**src/rtl/ecc_log_pkg.sv**
```systemverilog
// Shared severity/type encoding and interrupt-enable bit positions for the
// ECC error logger.
package ecc_log_pkg;

  localparam logic [1:0] ST_CLEAN = 2'd0;
  localparam logic [1:0] ST_SBIT  = 2'd1;
  localparam logic [1:0] ST_DBIT  = 2'd2;
  localparam logic [1:0] ST_FAULT = 2'd3;

  localparam int IRQ_SBIT  = 0;
  localparam int IRQ_DBIT  = 1;
  localparam int IRQ_FAULT = 2;

  // Highest-severity error reported on a read; ST_CLEAN when none is set.
  function automatic logic [1:0] ev_type(input logic sbit, input logic dbit, input logic fault);
    if (fault) begin
      return ST_FAULT;
    end else if (dbit) begin
      return ST_DBIT;
    end else if (sbit) begin
      return ST_SBIT;
    end else begin
      return ST_CLEAN;
    end
  endfunction

endpackage

```
**src/rtl/ecc_sat_cnt.sv**
```systemverilog
// Saturating event counter. A clear that coincides with an increment
// restarts the count at one, so the event is not lost.
module ecc_sat_cnt #(
  parameter int CNT_WIDTH = 16
) (
  input  logic                 clk,
  input  logic                 rst,
  input  logic                 clr,
  input  logic                 inc,
  output logic [CNT_WIDTH-1:0] cnt
);

  localparam logic [CNT_WIDTH-1:0] CNT_MAX = {CNT_WIDTH{1'b1}};
  localparam logic [CNT_WIDTH-1:0] CNT_ONE = {{(CNT_WIDTH-1){1'b0}}, 1'b1};

  logic [CNT_WIDTH-1:0] cnt_r;

  // Count register: reset, clear-then-count, saturating increment.
  always_ff @(posedge clk) begin
    if (rst) begin
      cnt_r <= {CNT_WIDTH{1'b0}};
    end else if (clr) begin
      cnt_r <= inc ? CNT_ONE : {CNT_WIDTH{1'b0}};
    end else if (inc && (cnt_r != CNT_MAX)) begin
      cnt_r <= cnt_r + CNT_ONE;
    end else begin
      cnt_r <= cnt_r;
    end
  end

  assign cnt = cnt_r;

endmodule

```
**src/rtl/ecc_109_err_log.sv**
```systemverilog
// Error logger behind the 109-bit ECC decode stage: event counters, monotonic
// severity state, first-error capture and a maskable level interrupt.
module ecc_109_err_log
  import ecc_log_pkg::*;
#(
  parameter int ADDR_WIDTH = 8,
  parameter int CNT_WIDTH  = 16
) (
  input  logic                  clk,
  input  logic                  rst,
  input  logic                  rd_vld,
  input  logic [ADDR_WIDTH-1:0] rd_addr,
  input  logic                  sbit_err,
  input  logic                  dbit_err,
  input  logic                  ecc_fault,
  input  logic                  err_clr,
  input  logic [2:0]            irq_en,
  output logic [CNT_WIDTH-1:0]  sbit_cnt,
  output logic [CNT_WIDTH-1:0]  dbit_cnt,
  output logic [CNT_WIDTH-1:0]  fault_cnt,
  output logic [1:0]            health,
  output logic                  first_err_vld,
  output logic [ADDR_WIDTH-1:0] first_err_addr,
  output logic [1:0]            first_err_type,
  output logic                  irq
);

  logic [1:0]            ev_type_s;
  logic [1:0]            health_base_s;
  logic [1:0]            health_nxt_s;
  logic                  fv_base_s;
  logic                  fv_nxt_s;
  logic [ADDR_WIDTH-1:0] fa_base_s;
  logic [ADDR_WIDTH-1:0] fa_nxt_s;
  logic [1:0]            ft_base_s;
  logic [1:0]            ft_nxt_s;

  logic [1:0]            health_r;
  logic                  fv_r;
  logic [ADDR_WIDTH-1:0] fa_r;
  logic [1:0]            ft_r;

  ecc_sat_cnt #(.CNT_WIDTH(CNT_WIDTH)) u_sbit_cnt (
    .clk(clk), .rst(rst), .clr(err_clr), .inc(rd_vld & sbit_err), .cnt(sbit_cnt)
  );
  ecc_sat_cnt #(.CNT_WIDTH(CNT_WIDTH)) u_dbit_cnt (
    .clk(clk), .rst(rst), .clr(err_clr), .inc(rd_vld & dbit_err), .cnt(dbit_cnt)
  );
  ecc_sat_cnt #(.CNT_WIDTH(CNT_WIDTH)) u_fault_cnt (
    .clk(clk), .rst(rst), .clr(err_clr), .inc(rd_vld & ecc_fault), .cnt(fault_cnt)
  );

  // Next-state logic: clear is folded into the base value before the event is applied.
  always_comb begin
    ev_type_s     = ev_type(sbit_err, dbit_err, ecc_fault);
    health_base_s = err_clr ? ST_CLEAN : health_r;
    fv_base_s     = err_clr ? 1'b0 : fv_r;
    fa_base_s     = err_clr ? {ADDR_WIDTH{1'b0}} : fa_r;
    ft_base_s     = err_clr ? ST_CLEAN : ft_r;

    if (rd_vld && (ev_type_s > health_base_s)) begin
      health_nxt_s = ev_type_s;
    end else begin
      health_nxt_s = health_base_s;
    end

    if (rd_vld && (ev_type_s != ST_CLEAN) && !fv_base_s) begin
      fv_nxt_s = 1'b1;
      fa_nxt_s = rd_addr;
      ft_nxt_s = ev_type_s;
    end else begin
      fv_nxt_s = fv_base_s;
      fa_nxt_s = fa_base_s;
      ft_nxt_s = ft_base_s;
    end
  end

  // Severity and first-error capture registers.
  always_ff @(posedge clk) begin
    if (rst) begin
      health_r <= ST_CLEAN;
      fv_r     <= 1'b0;
      fa_r     <= {ADDR_WIDTH{1'b0}};
      ft_r     <= ST_CLEAN;
    end else begin
      health_r <= health_nxt_s;
      fv_r     <= fv_nxt_s;
      fa_r     <= fa_nxt_s;
      ft_r     <= ft_nxt_s;
    end
  end

  assign health         = health_r;
  assign first_err_vld  = fv_r;
  assign first_err_addr = fa_r;
  assign first_err_type = ft_r;

  // Decoded from registered state only, so irq_en changes take effect at once.
  assign irq = (irq_en[IRQ_SBIT]  & (health_r >= ST_SBIT))
             | (irq_en[IRQ_DBIT]  & (health_r >= ST_DBIT))
             | (irq_en[IRQ_FAULT] & (health_r == ST_FAULT));

endmodule

```
**config.mk**
```make
export PLATFORM = asap7
export DESIGN_NAME = ecc_109_err_log
export DESIGN_NICKNAME = d
export VERILOG_FILES = /design/src/rtl/ecc_log_pkg.sv /design/src/rtl/ecc_sat_cnt.sv /design/src/rtl/ecc_109_err_log.sv
export SDC_FILE = /design/constraint.sdc
export NUM_CORES = 1
export LEC_CHECK = 0
export BUFFER_PORTS_ARGS = -buffer_cell BUFx3_ASAP7_75t_R
export CAP_MARGIN = 25
export CORE_MARGIN = 3
export CORE_UTILIZATION = 35
export CORNER = TC
export CTS_CLUSTER_DIAMETER = 5
export CTS_CLUSTER_SIZE = 30
export DETAILED_ROUTE_END_ITERATION = 8
export GPL_ROUTABILITY_DRIVEN = 0
export GPL_TIMING_DRIVEN = 1
export SETUP_SLACK_MARGIN = 30.0
export SYNTH_ARGS = -nofsm -noshare
export SYNTH_HDL_FRONTEND = slang
export SYNTH_SLANG_ARGS = --single-unit
```
**constraint.sdc**
```tcl
# times in ps, capacitances in fF
create_clock -name clk -period 420 [get_ports clk]
set_input_delay 21 -clock clk [delete_from_list [all_inputs] [get_ports clk]]
set_output_delay 21 -clock clk [all_outputs]
set_load 0.5 [all_outputs]
```
==> impl_metrics.csv, run 1 <==
group,metric,value,unit
logic_synthesis,synth_xor_area_share,1.103,%
final_layout,drive_gt1_share,38.46,%
grt,grt_pass1_wl,1.815,mm
floorplan,dieArea,306.1,um^2
logic_synthesis,ys_warn_count,1,
sta,max_clock_freq,2750,MHz
clocking,htreeDepth,3,
sta,worst_slack,56.38,ps
logic_synthesis,ys_ff_latch,61,
sta,finalHoldViolCount,0,
detailed_routing,drtIter0Drc,87,
grt,grt_start_max_net_pins,24,
detailed_routing,viasPerCell,6.401,
sta,tns,0,ps
sta,slew_violations,0,
detailed_routing,wirelength,1.169,mm
logic_synthesis,synth-compound-area-share,24.94,%
logic_synthesis,synth_nets,395,
floorplan,initial_core_util,36.49,%
floorplan,die_h,17.50,um
clocking,root_buffer,"BUFx4",
logic_synthesis,synth.avg_cell_area,0.1227,um^2
logic_synthesis,syn_inst,377,
worst_setup_path,reg2reg_setup_slack,56,ps
logic_synthesis,netlist.area_leader.share,38.46,%
clocking,numCtsBuffers,9,
clocking,cts_tree,"built",
logic_synthesis,synth-adder-area-share,0,%
detailed_routing,wl_m3,504,um
sta,rsz0062_at_grt,"no",
clocking,cts.clk_slew.worst_paths,21,ps
logic_synthesis,synth_simple_gate_area_share,25.91,%
worst_setup_path,r2r-start,"u_fault_cnt.cnt[0]",
worst_setup_path,crit_arrival,415,ps
sta,worstMarginPinSlew,126.2,ps
floorplan,rows,41,
detailed_routing,vias,3604,
worst_setup_path,path_class,"reg -> reg",
sta,fin_crit_sh,86.58,%
clocking,clk_path_buf_depth,2,
floorplan,coreArea,126.7,um^2
grt,grt-ovfl-total,0,
placement,dp_hpwl,894.9,um
placement,post-place-ws,56.60,ps
final_layout,area_growth,24.62,%
floorplan,dieWidth,17.50,um
logic_synthesis,yosysTopAreaCell,"DFFHQNx1",
power_and_ir_drop,powerDensity,5889,nW/um^2
worst_setup_path,crit_end,"u_fault_cnt.cnt[8]",
placement,io_buffers,79,
sta,min_period,363.6,ps
worst_setup_path,worst-path-max-fanout,13,
final_layout,finalNetCount,495,
clocking,worstSkewPairLatency,62,ps
worst_setup_path,worst_setup_path_start_kind,"flip-flop",
worst_setup_path,r2r_end,"u_fault_cnt.cnt[8]",
detailed_routing,route.detailed.drc,0,
clocking,cts_resized,0,
sta,finClkSkew,3.687,ps
detailed_routing,routed.top_layer,"M5",
power_and_ir_drop,p_leak,0.05526,uW
worst_setup_path,cp.required,471,ps
sta,setup-violations-final,0,
detailed_routing,drt-pass1-iter-count,4,
worst_setup_path,crit_path_start,"u_fault_cnt.cnt[0]",
final_layout,antenna_cells,0,
detailed_routing,wl_m4,179,um
worst_setup_path,reg2reg_depth,5,
floorplan,io_pins,80,
logic_synthesis,synth_comb_area_leader,"simple AND/OR/NAND/NOR gates",
min_path,hold_class,"in -> reg",
clocking,cts_sinks,61,
logic_synthesis,synth.area.top_cells,"DFFHQNx1 (38%), INVx1 (6.2%), OR3x1 (5.3%), OA21x2 (5.1%), AOI21x1 (5.0%)",
detailed_routing,wl_m2,443,um
logic_synthesis,synth_cell_types,27,
run_status,status,"complete, no violations",
detailed_routing,wl_per_cell,2.076,um
logic_synthesis,synth_area,46.25,um^2
final_layout,final_util,45.48,%
detailed_routing,antenna_left,0,
grt,grt_pass1_vias,3494,
grt,grt_usage,4.707,%
power_and_ir_drop,peakVddDrop,1.707,mV
job,drv_cap,0,
worst_setup_path,cp-end-kind,"flip-flop",
logic_synthesis,ys_seq_area_share,38.46,%
sta,slew_headroom,60.58,%
## how the worst min path moves through the flow
stage                     startpoint                end  slack [ps]  cells after the start
after detailed placement  rd_addr[1]  first_err_addr[1]          48                      3
after global routing             rst      first_err_vld           2                      3
final                            rst      first_err_vld           5                      3
after floorplan           rd_addr[7]  first_err_addr[7]          31                      2
after global placement    rd_addr[5]  first_err_addr[5]          47                      3
after CTS                        rst      first_err_vld           2                      3
## through the flow
stage,cells,hold slack [ps],instance area (um^2),power (uW)
6_report,563,4.805,57.63,339.4
2_1_floorplan,377,30.93,46.25,207.3
3_5_place_dp,521,47.95,54.09,218.6
3_3_place_gp,521,47.49,54.09,218.4
5_1_grt,563,2.144,57.63,349.5
4_1_cts,563,1.953,57.63,342.1
## cell usage after synthesis
library cell,n
OR3x1,28
BUFx6f,3
BUFx2,14
NAND2x1,13
AOI211x1,5
BUFx3,1
OR4x1,19
AOI221x1,2
DFFHQNx1,61
INVx1,66
NOR3x1,3
OR5x1,7
OA211x2,11
AO31x2,2
OA33x2,2
OAI22x1,1
AND2x2,10
NOR2x1,17
OAI21x1,13
AOI21x1,20
AO21x1,20
XNOR2x1,2
OA21x2,23
OR2x2,14
XNOR2x2,1
AND3x1,18
AO32x1,1
## power breakdown
part	internal, uW	switching, uW	total [uW]
logic	18.2	20.6	38.9
clock network	62.3	61.5	124
registers	175	2.06	177
## logic make-up after synthesis
group	after synthesis
buf+inv	84
flops	61
compound gates	100
xor+xnor	3
simple gates	129
## flip-flops by register name (all words and copies together), names as in the netlist
register,cells
u_dbit_cnt.cnt,16
u_fault_cnt.cnt,16
u_sbit_cnt.cnt,16
first_err_addr,8
first_err_type,2
health,2
first_err_vld,1
## layout by cell type, fill, tap and decap left out
cell / instances
OA211x2: 11
OA21x2: 23
OAI21x1: 13
NOR2x1: 17
OR3x1: 28
BUFx4: 9
DFFHQNx1: 61
NOR3x1: 3
XNOR2x2: 1
INVx1: 66
BUFx2: 28
BUFx4f: 5
AO31x2: 2
OA33x2: 2
OR4x1: 19
XNOR2x1: 2
AND2x2: 10
BUFx3: 80
AOI21x1: 20
AND3x1: 18
AO21x1: 20
OAI22x1: 1
AO32x1: 1
OR2x2: 14
NAND2x1: 13
AOI221x1: 2
AOI211x1: 5
OR5x1: 7
## final cells by class
cell class	instances	area, um^2
Sequential cell	61	17.79
Inverter	66	2.887
Tap cell	82	2.391
Fill cell	682	69.09
Timing Repair Buffer	107	8.967
Clock buffer	15	1.575
Multi-Input combinational cell	232	24.03
## worst max-delay path, cell delays in order (launching register included)
cell and delay (ps):
DFFHQNx1 65, OR5x1 82, OR4x1 75, OAI21x1 66
OA21x2 40, OA21x2 21
## routing by layer
layer / track usage [%] / vias up
M5: 1.239 / 0
M2: 9.390 / 1898
M3: 8.555 / 168
M6: 0 / 0
M1: - / 1485
M7: 0 / -
M4: 3.996 / 53
## repair_timing
action | in CTS | in global routing
setup buffers | 0 | 0
hold buffers | 27 | 0
hold endpoints to repair | 12 | 0
Note: power is estimated with default switching activity, not from simulation.
==> run 2: changes to the inputs <==
--- a/config.mk
+++ b/config.mk
@@ -18,4 +18,6 @@
 export SETUP_SLACK_MARGIN = 30.0
 export SYNTH_ARGS = -nofsm -noshare
 export SYNTH_HDL_FRONTEND = slang
+export SYNTH_HIERARCHICAL = 1
+export SYNTH_MINIMUM_KEEP_SIZE = 0
 export SYNTH_SLANG_ARGS = --single-unit
==> run 2 against run 1 <==
Flip-flop and latch count is the same. Global-route usage shrank 0.26 points. Clock-buffer cell count is the same. Clock skew shrank 0.074 ps. Sequential share of layout area shrank 2.2 points. Maximum frequency grew 21%. Sequential power is essentially flat. Synthesized area grew 11%. Worst setup slack gained 64 ps. Critical endpoint is now u_dbit_cnt/cnt[1]. Largest cell class unchanged.
==> impl_metrics.csv, run 2 <==
group,metric,value,unit
logic_synthesis,post-synth-top-count-cell,"INVx1",
worst_setup_path,worst-path-max-fanout,11,
placement,placed_cells,552,
detailed_routing,wl_m2,437,um
sta,finalHoldViolCount,0,
min_path,hp-start,"dbit_err",
worst_setup_path,cp.required,470,ps
detailed_routing,wl_m4,139,um
clocking,htreeDepth,3,
sta,finClkSkew,3.613,ps
grt,grt_usage,4.442,%
floorplan,io_pins,80,
logic_synthesis,syn_inst,411,
logic_synthesis,synth_nets,429,
logic_synthesis,yosysTopAreaCell,"DFFHQNx1",
clocking,cts.clk_slew.worst_paths,21,ps
sta,fin_crit_sh,71.37,%
worst_setup_path,reg2reg_setup_slack,120,ps
final_layout,drive_gt1_share,41.06,%
floorplan,die_h,18.12,um
logic_synthesis,synthTopCellsByCount,"INVx1 (74), DFFHQNx1 (61), OA21x2 (33), OR3x1 (33), AND3x1 (23)",
worst_setup_path,path_class,"reg -> reg",
grt,grt-ovfl-total,0,
placement,post-place-ws,121.0,ps
power_and_ir_drop,p_leak,0.05837,uW
placement,dp_hpwl,927.4,um
clocking,root_buffer,"BUFx4",
sta,setup-violations-final,0,
logic_synthesis,netlist.area_leader.share,34.60,%
sta,max_clock_freq,3336,MHz
grt,grt_start_max_net_pins,29,
sta,worstMarginPinSlew,108.9,ps
detailed_routing,wl_m3,547,um
sta,rsz0062_at_grt,"no",
clocking,cts_hold_repair.buffers,28,
worst_setup_path,crit_arrival,349,ps
power_and_ir_drop,combPwrFrac,10.6,%
logic_synthesis,synth.avg_cell_area,0.1251,um^2
run_status,status,"complete, no violations",
detailed_routing,drt-pass1-iter-count,3,
sta,slew_headroom,65.96,%
power_and_ir_drop,clkPwrFrac,37.3,%
clocking,postCtsSetupRepairBufs,0,
clocking,clk_path_buf_depth,2,
sta,worst_slack,120.3,ps
detailed_routing,wirelength,1.197,mm
job,drv_cap,0,
floorplan,dieArea,328.3,um^2
detailed_routing,drtIter0Drc,105,
power_and_ir_drop,swShare,23.82,%
floorplan,coreArea,139.8,um^2
clocking,worstSkewPairLatency,62,ps
floorplan,initial_core_util,36.77,%
sta,tns,0,ps
detailed_routing,antenna_left,0,
final_layout,final_common_cell,"BUFx3",
final_layout,layout_common_cells,"BUFx3 (79), INVx1 (74), DFFHQNx1 (61), OA21x2 (33), OR3x1 (33)",
final_layout,finalNetCount,523,
grt,grt_pass1_wl,1.861,mm
placement,io_buffers,79,
power_and_ir_drop,intPower,258.0,uW
worst_setup_path,reg2reg_depth,4,
power_and_ir_drop,switchingPower,80.70,uW
floorplan,dieWidth,18.12,um
detailed_routing,vias,3891,
min_path,hold_path_depth,4,
power_and_ir_drop,peakVddDrop,2.050,mV
detailed_routing,wl_per_cell,2.012,um
sta,slew_violations,0,
detailed_routing,viasPerCell,6.539,
worst_setup_path,worst_setup_path_start_kind,"flip-flop",
logic_synthesis,async_flop_share,0,%
sta,min_period,299.7,ps
logic_synthesis,synth.area.top_cells,"DFFHQNx1 (35%), OA21x2 (6.6%), INVx1 (6.3%), OR3x1 (5.6%), AO31x2 (5.4%)",
floorplan,rows,43,
logic_synthesis,ys_seq_area_share,34.60,%
worst_setup_path,r2r_end,"u_dbit_cnt/cnt[1]",
logic_synthesis,ys_ff_latch,61,
final_layout,antenna_cells,0,
detailed_routing,route.detailed.drc,0,
clocking,cts_resized,0,
worst_setup_path,cp-end-kind,"flip-flop",
min_path,whs_endpoint,"first_err_type[1]",
power_and_ir_drop,p_seq_share,52.1,%
clocking,cts_sinks,61,
final_layout,fillCellCount,768,
logic_synthesis,synth_cell_types,27,
clocking,cts_tree,"built",
logic_synthesis,ys_warn_count,35,
logic_synthesis,synth_area,51.41,um^2
power_and_ir_drop,powerDensity,5461,nW/um^2
power_and_ir_drop,finalPower,338.7,uW
final_layout,final_util,44.36,%
final_layout,area_growth,20.65,%
clocking,numCtsBuffers,9,
final_layout,stdcell_count,595,
worst_setup_path,r2r-start,"u_dbit_cnt/cnt[3]",
min_path,hold_class,"in -> reg",
logic_synthesis,ys.flop_type,"DFFHQNx1",
grt,grt_pass1_vias,3761,
==> run 2: routing by layer <==
layer / global-route usage [%] / share of wire, % / vias to the layer above
M1: - / - / 1591
M2: 8.521 / 37 / 2060
M3: 8.426 / 46 / 184
M4: 2.825 / 12 / 56
M5: 2.058 / 6.0 / 0
M6: 0 / 0 / 0
M7: 0 / 0 / -
==> run 2: metrics by stage <==
stage | instance area (um^2) | hold slack, ps
2_1_floorplan | 51.41 | 28.93
3_3_place_gp | 58.36 | 47.62
3_5_place_dp | 58.36 | 48.21
4_1_cts | 62.02 | 1.784
5_1_grt | 62.02 | 2.874
6_report | 62.02 | 4.652
==> run 2: critical path, stage by stage, from the launching register on <==
cell      delay (ps)
DFFHQNx1          68
OR5x1             75
OR4x1             83
NAND2x2           27
AND3x2            31
==> run 2: power by group through the flow <==
stage	clock (uW)	sequential, uW	combinational [uW]
3_5_place_dp	0	183	32.1
4_1_cts	129	176	36.5
5_1_grt	135	176	38.3
6_report	126	176	36.0
2_1_floorplan	0	183	22.4
3_3_place_gp	0	183	32.1
==> run 2: cell families after synthesis <==
group / Yosys count / synth area share [%]
DFF: 61 / 34.60
buffers and inverters: 98 / 11.09
AOI/OAI and AO/OA: 95 / 23.71
and+or+nand+nor: 157 / 30.60
==> run 2: area by class of cell <==
cell class	count	area, um^2	area share (%)
clock buffers	15	1.618	2.609
inverters	74	3.237	5.219
multi-input cells	252	27.92	45.02
flip-flops and latches	61	17.79	28.68
well taps	86	2.508	4.043
repair buffers	107	8.952	14.43
==> run 2: worst max-delay path by stage <==
stage                      start           endpoint  slack (ps)  cells past startpoint
2_1_floorplan  u_dbit_cnt/cnt[2]  u_dbit_cnt/cnt[1]         160                      6
5_1_grt        u_dbit_cnt/cnt[3]  u_dbit_cnt/cnt[1]         113                      4
4_1_cts        u_sbit_cnt/cnt[3]  u_sbit_cnt/cnt[1]         121                      4
3_3_place_gp   u_dbit_cnt/cnt[2]  u_dbit_cnt/cnt[1]         125                      4
6_report       u_dbit_cnt/cnt[3]  u_dbit_cnt/cnt[1]         120                      4
3_5_place_dp   u_sbit_cnt/cnt[3]  u_sbit_cnt/cnt[1]         121                      4
==> run 3: changes to the inputs <==
==> constraint.sdc (replaced) <==
# times in ps, capacitances in fF
create_clock -name clk -period 300 [get_ports clk]
set_input_delay 15 -clock clk [delete_from_list [all_inputs] [get_ports clk]]
set_output_delay 15 -clock clk [all_outputs]
set_load 0.5 [all_outputs]
==> run 3 against run 2 <==
Clock-buffer cell count down 2. Non-clock buffer count up 15. Flip-flop and latch count unchanged. Global-route usage up 0.11 points. Total power up 37%. Worst setup slack worse by 82 ps. Critical path depth unchanged. Combinational power up 45%. Clock skew down 0.17 ps. Largest cell class unchanged. Highest routed layer unchanged.
==> impl_metrics.csv, run 3 (synthesized netlist as in run 2, its figures left out) <==
group,metric,value,unit
clocking,worstSkewPairLatency,62,ps
detailed_routing,route.detailed.drc,0,
worst_setup_path,path_class,"reg -> reg",
final_layout,fillCellCount,768,
detailed_routing,drtIter0Drc,98,
floorplan,rows,43,
sta,finalHoldViolCount,0,
sta,slew_headroom,73.28,%
sta,rsz0062_at_grt,"no",
min_path,hp-start,"ecc_fault",
detailed_routing,wirelength,1.228,mm
min_path,hold_class,"in -> reg",
power_and_ir_drop,p_leak,0.06124,uW
detailed_routing,viasPerCell,6.350,
final_layout,layout_common_cells,"BUFx3 (92), INVx1 (74), DFFHQNx1 (61), OA21x2 (33), OR3x1 (33)",
final_layout,antenna_cells,0,
detailed_routing,drt-pass1-iter-count,4,
grt,grt-ovfl-total,0,
grt,grt_start_max_net_pins,29,
sta,worstMarginPinSlew,85.51,ps
clocking,htreeDepth,3,
sta,slew_violations,0,
clocking,numCtsBuffers,9,
worst_setup_path,cp-end-kind,"flip-flop",
clocking,cts_tree,"built",
final_layout,final_common_cell,"BUFx3",
placement,post-place-ws,11.78,ps
sta,whs,2.104,ps
floorplan,dieArea,328.3,um^2
power_and_ir_drop,peakVddDrop,2.055,mV
run_status,status,"complete, no violations",
detailed_routing,wl_per_cell,2.007,um
floorplan,initial_core_util,36.77,%
sta,finClkSkew,3.447,ps
worst_setup_path,worst_setup_path_start_kind,"flip-flop",
clocking,cts.clk_slew.worst_paths,21,ps
sta,min_period,261.3,ps
clocking,cts_sinks,61,
grt,grt_usage,4.550,%
clocking,root_buffer,"BUFx4",
grt,grt_pass1_wl,1.898,mm
floorplan,die_h,18.12,um
worst_setup_path,worst-path-max-fanout,8,
worst_setup_path,cp.required,354,ps
final_layout,multi_input_area,28.27,um^2
clocking,postCtsSetupRepairBufs,0,
floorplan,dieWidth,18.12,um
worst_setup_path,crit_arrival,315,ps
job,drv_cap,0,
final_layout,area_growth,23.51,%
final_layout,layout.area.seq,17.79,um^2
floorplan,coreArea,139.8,um^2
worst_setup_path,r2r-start,"u_sbit_cnt/cnt[1]",
final_layout,drive_gt1_share,42.97,%
clocking,clk_path_buf_depth,2,
power_and_ir_drop,powerDensity,7314,nW/um^2
detailed_routing,vias,3886,
placement,dp_hpwl,935,um
sta,fin_crit_sh,87.11,%
sta,setup-violations-final,0,
power_and_ir_drop,finalPower,464.4,uW
final_layout,finalNetCount,541,
sta,tns,0,ps
detailed_routing,antenna_left,0,
placement,io_buffers,79,
grt,grt_pass1_vias,3784,
floorplan,io_pins,80,
sta,max_clock_freq,3827,MHz
sta,worst_slack,38.67,ps
worst_setup_path,crit_path_start,"u_sbit_cnt/cnt[1]",
## run 3: worst max-delay path, cell delays in order, from the launching register on
cell	delay, ps
DFFHQNx1	59
OR5x1	74
OR4x2	69
NAND2x2	19
AND3x2	28
## run 3: area by class of cell
cell class	count	area share [%]
clock buffers	13	2.181
clock inverters	1	0.1148
inverters	74	5.098
multi-input cells	255	44.52
flip-flops and latches	61	28.01
well taps	86	3.949
repair buffers	122	16.12
## run 3: power breakdown
part           switching [uW]  total (uW)  internal [uW]
logic                    26.3        52.3           25.9
registers                2.26         246            244
clock network            84.3         166           81.5
## run 3: final timing paths
check                                            to  slack (ps)  cells past startpoint
worst min register to register  u_fault_cnt/cnt[15]          57                      1
worst max-delay path              u_sbit_cnt/cnt[1]          39                      4
worst max register to register    u_sbit_cnt/cnt[1]          39                      4
worst min-delay path              first_err_type[1]           2                      4
## run 3: layer usage
metal / track usage, % / wire length, um
M7: 0 / 0
M5: 1.516 / 61
M4: 3.293 / 139
M6: 0 / 0
M3: 8.636 / 567
M2: 8.879 / 460
## run 3: timing repair
item / in CTS / in global routing
hold buffers: 30 / 0
cloned: 0 / 3
endpoints found under the hold margin: 12 / 0
setup endpoints to repair: 26 / 14
pin swaps: 0 / 3
resized for setup: 3 / 0
## run 3: metrics by stage
| stage | cell area (um^2) | cells | util (%) |
|---|---|---|---|
| 2_1_floorplan | 51.41 | 411 | - |
| 3_3_place_gp | 59.50 | 565 | 42.56 |
| 3_5_place_dp | 59.50 | 565 | 42.56 |
| 4_1_cts | 63.19 | 609 | 45.20 |
| 5_1_grt | 63.50 | 612 | 45.42 |
| 6_report | 63.50 | 612 | 45.42 |
